<file path="src/rtl/gray_count_decoder.sv">
// gray_count_decoder: synchronises a Gray count, decodes it to binary and checks each sampled step for +1 progression.
// Define GRAY_DEC_SYNC_EN to insert the two-flop synchroniser for asynchronous gray_in sources.
module gray_count_decoder #(
  parameter int WIDTH = 3,
  parameter int ERR_W = 8
) (
  input  logic             clk,
  input  logic             rst,
  input  logic [WIDTH-1:0] gray_in,
  input  logic             sample_en,
  input  logic             clr_err,
  output logic [WIDTH-1:0] bin_out,
  output logic             bin_valid,
  output logic             step_up,
  output logic             step_err,
  output logic [ERR_W-1:0] err_count
);
  typedef enum logic {IDLE, TRACK} state_t;
  state_t state, state_n;
  logic [WIDTH-1:0] g, b, inc, bin_n;
  logic [ERR_W-1:0] cnt_n;
  logic valid_n, up_n, err_n, track;
`ifdef GRAY_DEC_SYNC_EN
  logic [WIDTH-1:0] sync1;
  always_ff @(posedge clk or posedge rst)
    if (rst) {g, sync1} <= '0;
    else {g, sync1} <= {sync1, gray_in};
`else
  assign g = gray_in;
`endif
  // each binary bit is the parity of all Gray bits at or above it
  for (genvar i = 0; i < WIDTH; i++) begin : g_dec
    assign b[i] = ^g[WIDTH-1:i];
  end
  always_comb begin
    inc = bin_out + WIDTH'(1);
    track = state == TRACK;
    state_n = sample_en ? TRACK : state;
    bin_n = sample_en ? b : bin_out;
    valid_n = sample_en | bin_valid;
    up_n = sample_en & track & (b == inc);
    err_n = sample_en & track & (b != bin_out) & (b != inc);
    cnt_n = clr_err ? '0 : (err_n && !(&err_count)) ? err_count + ERR_W'(1) : err_count;
  end
  always_ff @(posedge clk or posedge rst)
    if (rst) begin
      state <= IDLE;
      bin_out <= '0;
      bin_valid <= 1'b0;
      step_up <= 1'b0;
      step_err <= 1'b0;
      err_count <= '0;
    end else begin
      state <= state_n;
      bin_out <= bin_n;
      bin_valid <= valid_n;
      step_up <= up_n;
      step_err <= err_n;
      err_count <= cnt_n;
    end
endmodule

</file>
<file path="config.mk">
export PLATFORM = asap7
export DESIGN_NAME = gray_count_decoder
export DESIGN_NICKNAME = d
export VERILOG_FILES = /design/src/rtl/gray_count_decoder.sv
export SDC_FILE = /design/constraint.sdc
export NUM_CORES = 1
export LEC_CHECK = 0
export BUFFER_PORTS_ARGS = -buffer_cell BUFx2_ASAP7_75t_R
export CAP_MARGIN = 20
export CORE_MARGIN = 1
export CORE_UTILIZATION = 30
export CORNER = BC
export CTS_BUF_LIST = BUFx8_ASAP7_75t_R
export CTS_CLUSTER_SIZE = 24
export DETAILED_ROUTE_END_ITERATION = 7
export PLACE_DENSITY = 0.52
export SLEW_MARGIN = 20
export SYNTH_ARGS = -nofsm -noshare
export SYNTH_HDL_FRONTEND = slang
export SYNTH_SLANG_ARGS = --single-unit
</file>
<file path="constraint.sdc">
# times in ps, capacitances in fF
create_clock -name clk -period 230 [get_ports clk]
set_input_delay 23 -clock clk [delete_from_list [all_inputs] [get_ports clk]]
set_output_delay 23 -clock clk [all_outputs]
set_load 5 [all_outputs]
</file>
==> results of run 1 <==
[logic make-up (layout without fill, tap and decap cells)]
family	count (synthesis)	in the layout
and+or+nand+nor	50	50
other	1	15
buffers and inverters	30	51
xor gates and xnor gates	3	3
AOI/OAI and AO/OA	22	22
DFF	15	15
[placed cells by master (no fill, tap or decap)]
master | Yosys | final
AO21x1 | 4 | 4
INVx1 | 21 | 21
XOR2x2 | 1 | 1
BUFx8 | 0 | 3
NAND2x1 | 6 | 6
AOI211x1 | 1 | 1
OA211x2 | 1 | 1
OR2x2 | 1 | 1
OR5x1 | 1 | 1
AO31x2 | 4 | 4
AO21x2 | 1 | 1
XNOR2x2 | 2 | 2
DFFASRHQNx1 | 15 | 15
BUFx3 | 1 | 3
BUFx2 | 1 | 20
AND2x2 | 3 | 3
AND3x1 | 8 | 8
OAI21x1 | 2 | 2
OA21x2 | 4 | 4
NOR2x1 | 8 | 8
INVx2 | 3 | 4
TIEHIx1 | 1 | 15
OR3x1 | 9 | 9
AND3x2 | 1 | 1
AO211x2 | 1 | 1
AND4x1 | 3 | 3
AND2x4 | 1 | 1
AO221x1 | 2 | 2
AOI21x1 | 2 | 2
AND5x1 | 1 | 1
OR4x1 | 8 | 8
[sequential cells by signal, summed over array words and instances, names as in the netlist]
signal     cells
bin_out        3
bin_valid      1
state          1
step_up        1
err_count      8
step_err       1
[tightest hold or removal path, stage by stage]
cell	delay [ps]
BUFx2	11
NOR2x1	6
AO21x2	15
[power by group]
group          switching [W]  leakage, nW  internal, W
combinational      0.0000475         7.54    0.0000321
sequential        0.00000715         1.65    0.0000746
clock              0.0000350        0.489    0.0000604
total              0.0000896         9.68     0.000167
[layer usage]
layer | part of all wire [%] | up-vias | wire length (µm) | global-route usage, %
M7 | 0 | - | 0 | 0
M3 | 49 | 50 | 150 | 9.24
M2 | 41 | 667 | 124 | 9.95
M1 | - | 465 | - | -
M4 | 5.9 | 15 | 18 | 1.84
M6 | 0 | 0 | 0 | 0
M5 | 3.6 | 0 | 11 | 1.58
[metrics by stage]
stage	instances	hold WS, ps	cell area [µm²]	util [%]	setup slack, ps
floorplan	135	28.5	16.4	-	25.4
global placement	204	37.5	18.9	37.5	21.8
detailed placement	204	38.0	18.9	37.5	19.6
CTS	208	9.97	19.5	38.6	18.8
global route	208	10.3	19.5	38.6	11.9
finish	208	10.1	19.5	38.6	18.0
[final timing paths]
path | start | to | slack, ps | cells past startpoint
max reg2reg | bin_out[2] | err_count[2] | 18 | 7
max | bin_out[2] | err_count[2] | 18 | 7
min reg2reg | bin_valid | bin_valid | 38 | 1
min in group asynchronous | rst | state | 11 | 2
min | clr_err | err_count[2] | 10 | 3
max in group asynchronous | rst | err_count[0] | 202 | 2
[layout make-up]
type	instances	area [µm²]	area share [%]
Clock inverter	1	0.0583	0.299
Inverter	24	1.09	5.61
Clock buffer	3	0.525	2.69
Sequential cell	15	5.69	29.2
Tap cell	52	1.52	7.78
Timing Repair Buffer	23	1.72	8.83
Tie cell	15	0.656	3.37
Multi-Input combinational cell	75	8.22	42.2
==> flow_summary.json, run 1 <==
{
  "outcome": "completed",
  "cp_slowest_cell": "DFFASRHQNx1",
  "cts_tree": "done",
  "crit_path_max_incr_delay_ps": 62,
  "clock-sinks": 15,
  "wl_um": 304,
  "rsz0062_at_grt": "false",
  "htree_levels": 1,
  "power_w": 0.000257,
  "synth-xor-area-share_pct": 3.05,
  "dpl.hpwl_um": 237,
  "synthCells": 121,
  "synth.distinct_cells": 31,
  "core-area_um2": 50.4,
  "yosysMostFrequentCell": "INVx1",
  "maxCapViolCount": 0,
  "setup_tns_ps": 0,
  "hold_violations": 0,
  "cts_hold_buf": 0,
  "power.leakage_nw": 9.68,
  "gp_congestion": 0.529,
  "synth.largest_area_cell": "DFFASRHQNx1",
  "relSlewSlack_pct": 69.6,
  "synth_area_per_cell_um2": 0.130,
  "grt_use_total_pct": 4.64,
  "finClkSkew_ps": 1.13,
  "synth_seq_cells": 15,
  "path_clk_slew_ps": 10,
  "setup_violations": 0,
  "power_density_mw_per_mm2": 13200,
  "end_kind": "flop",
  "period_share_pct": 92.2,
  "clock_latency_ps": 33,
  "synth_area_leaders": "DFFASRHQNx1 (36%), AO31x2 (5.9%), INVx1 (5.8%), OR4x1 (5.2%), OR3x1 (5.0%)",
  "layout.nets": 164,
  "die_h_um": 9.25,
  "fin_crit_ps": 212,
  "grt_max_degree": 16,
  "start_util_pct": 31.3,
  "fillers": 274,
  "ioPinCount": 21,
  "path_delay_family": "simple AND/OR/NAND/NOR gates",
  "cts_buffer_depth": 2,
  "diodes": 0,
  "crit_buf_inv": 1,
  "synth_fa_ha_area_share_pct": 0,
  "worstPathMaxFanout": 8,
  "synth_top_area_share_pct": 36.0,
  "num_vias": 1197,
  "hold_class": "input port to flop",
  "fmax_mhz": 4720,
  "die_area_um2": 85.6,
  "ir_drop_mv": 5.10,
  "dr.pass1.iters": 2,
  "grt_pass1_vias": 1144,
  "grt-ovfl-total": 0,
  "async_flop_share_pct": 100,
  "crit_type": "flop to flop",
  "final_antenna_net_count": 0,
  "post_cts_resized": 0,
  "syn-cell-area_um2": 15.8,
  "synth-simple-area-share_pct": 29.5,
  "cts_setup_buffers": 0,
  "synth_seq_area_share_pct": 36.0,
  "via_per_inst": 5.75,
  "synthToLayoutAreaGrowth_pct": 23.4,
  "synth_ff_type": "DFFASRHQNx1",
  "synth_warnings": 1,
  "cts-buffers-inserted": 3,
  "drcViolationCount": 0,
  "drt_iter0_drc": 23,
  "cp.arrival_ps": 232,
  "slew_violations": 0,
  "synth_top_cells_by_count": "INVx1 (21), DFFASRHQNx1 (15), OR3x1 (9)",
  "rows": 26,
  "wl_per_cell_um": 1.46,
  "worstSetupStartpointType": "flop",
  "drive_gt1_share_pct": 32.1,
  "die_x_um": 9.25,
  "synth_comb_area_leader": "simple AND/OR/NAND/NOR gates",
  "cts_root_buffer": "BUFx8",
  "required_ps": 250,
  "tightest_slew_ps": 97.1,
  "grt_pass1_wl_um": 510,
  "portBuffers": 20,
  "synth_compound_area_share_pct": 19.5,
  "path_cells": "AND2x4 > AO221x1 > AND3x2 > AOI211x1 > BUFx3 > AND5x1 > AO21x2"
}
Power figures use the tool's default switching activity.
==> run 2: changes to the inputs <==
--- a/config.mk
+++ b/config.mk
@@ -16,2 +16,3 @@
 export PLACE_DENSITY = 0.52
+export SKIP_LAST_GASP = 1
 export SLEW_MARGIN = 20
==> constraint.sdc (replaced) <==
# times in ps, capacitances in fF
create_clock -name clk -period 230 [get_ports clk]
set_input_delay 57.5 -clock clk [delete_from_list [all_inputs] [get_ports clk]]
set_output_delay 57.5 -clock clk [all_outputs]
set_load 5 [all_outputs]
==> run 2 against run 1 <==
Net effect: utilization is 1.2 points higher; global-route usage is 0.058 points lower; register-to-register slack worse by 5 ps; final area rose by 3.1%.
==> flow_summary.json, run 2 (synthesis gave the netlist of run 1 again) <==
{
  "crit_path_max_incr_delay_ps": 46,
  "ff2ff_setup_slack_ps": 13,
  "final_cell_area_um2": 20.1,
  "ioPinCount": 21,
  "clock-sinks": 15,
  "cts_hold_buf": 0,
  "setup_violations": 0,
  "worstPathMaxFanout": 8,
  "end_kind": "flop",
  "fin_crit_ps": 217,
  "path_clk_slew_ps": 10,
  "fmax_mhz": 4620,
  "cts_root_buffer": "BUFx8",
  "cts-buffers-inserted": 3,
  "maxCapViolCount": 0,
  "wl_per_cell_um": 1.41,
  "cts_buffer_depth": 2,
  "die_area_um2": 85.6,
  "slew_violations": 0,
  "cp.arrival_ps": 237,
  "clkPwrFrac_pct": 36.0,
  "post_dp_cell_area_um2": 19.5,
  "worstSetupStartpointType": "flop",
  "tightest_slew_ps": 94.2,
  "path_cells": "BUFx3 > AND3x1 > AO21x1 > AND4x1 > AOI211x1 > AND5x1 > AO21x2",
  "die_h_um": 9.25,
  "via_per_inst": 5.66,
  "clock_latency_ps": 33,
  "rsz0062_at_grt": "false",
  "cp_slowest_cell": "DFFASRHQNx1",
  "top_register": "err_count",
  "dpl.hpwl_um": 242,
  "crit_buf_inv": 1,
  "mostFrequentLayoutCell": "INVx1",
  "switching_power_w": 0.0000887,
  "cts_setup_buffers": 0,
  "rows": 26,
  "postLayoutCoreUtil_pct": 39.8,
  "hold_violations": 0,
  "path_delay_family": "compound AO/OA/AOI/OAI gates",
  "layout.nets": 171,
  "required_ps": 250,
  "largest_reg_flops": 8,
  "relSlewSlack_pct": 70.6,
  "final_antenna_net_count": 0,
  "pwr-share-comb_pct": 33.2,
  "crit_type": "flop to flop",
  "grt_max_degree": 16,
  "finClkSkew_ps": 0.620,
  "hold_class": "flop to flop",
  "grt-ovfl-total": 0,
  "wl_um": 304,
  "dr.pass1.iters": 2,
  "start_util_pct": 31.3,
  "diodes": 0,
  "num_vias": 1216,
  "cts_tree": "done",
  "core-area_um2": 50.4,
  "die_x_um": 9.25,
  "drive_gt1_share_pct": 34.4,
  "power.internal_w": 0.000170,
  "mostFrequentLayoutCells": "INVx1 (22), BUFx2 (20), DFFASRHQNx1 (15), TIEHIx1 (15), BUFx3 (10)",
  "portBuffers": 20,
  "power.leakage_nw": 10.1,
  "power_density_mw_per_mm2": 12900,
  "switching_share_pct": 34.2,
  "synthToLayoutAreaGrowth_pct": 27.1,
  "largest_registers": "err_count x8, bin_out x3",
  "drt_iter0_drc": 44,
  "grt_pass1_vias": 1162,
  "grt_use_total_pct": 4.58,
  "outcome": "completed",
  "period_share_pct": 94.2,
  "drcViolationCount": 0,
  "gp_congestion": 0.515,
  "post_cts_resized": 0,
  "p_seq_share_pct": 30.8,
  "grt_pass1_wl_um": 509,
  "htree_levels": 1,
  "ir_drop_mv": 2.81
}
[run 2: worst reg2reg max path: cells and delay by family (launching register included)]
family                 cells  stage delay (ps)
AND/OR/NAND/NOR            3               67
flip-flops                 1               46
AO/OA/AOI/OAI              3               70
buffers and inverters      1               21
[run 2: routing by layer]
| layer | vias to the layer above | routed length [µm] | global-route usage, % |
|---|---|---|---|
| M7 | - | 0 | 0 |
| M6 | 0 | 0 | 0 |
| M5 | 0 | 13 | 2.12 |
| M4 | 16 | 13 | 1.23 |
| M3 | 45 | 149 | 9.13 |
| M2 | 676 | 127 | 9.86 |
| M1 | 479 | - | - |
[run 2: power groups by stage]
stage               registers [W]  clock network [W]  logic [W]
finish                  0.0000798          0.0000933  0.0000861
global route            0.0000803          0.0000983  0.0000900
global placement        0.0000812                  0  0.0000857
detailed placement      0.0000812                  0  0.0000862
CTS                     0.0000798          0.0000950  0.0000864
floorplan               0.0000807                  0  0.0000709
[run 2: layout make-up]
class | count | area (µm²)
Clock inverter | 1 | 0.0437
Tie cell | 15 | 0.656
Tap cell | 52 | 1.52
Multi-Input combinational cell | 75 | 8.22
Timing Repair Buffer | 30 | 2.33
Fill cell | 279 | 30.3
Sequential cell | 15 | 5.69
Clock buffer | 3 | 0.525
Inverter | 24 | 1.09
[run 2: path summary, 6_finish.rpt]
check	end	cells past startpoint	from
min	bin_valid	1	bin_valid
min in group asynchronous	err_count[6]	2	rst
min reg2reg	bin_valid	1	bin_valid
max in group asynchronous	err_count[1]	2	rst
max reg2reg	err_count[2]	7	bin_out[1]
max	err_count[2]	7	bin_out[1]
[run 2: per-stage QoR]
stage               cells  TNS (ps)  setup WS [ps]  hold slack [ps]  power (W)
floorplan             135         0           10.3             36.0   0.000152
global placement      211     -10.9          -5.98             37.4   0.000167
detailed placement    211     -25.9          -8.64             37.3   0.000167
CTS                   215         0           13.3             37.8   0.000261
global route          215         0           6.01             39.9   0.000269
finish                215         0           13.4             37.7   0.000259
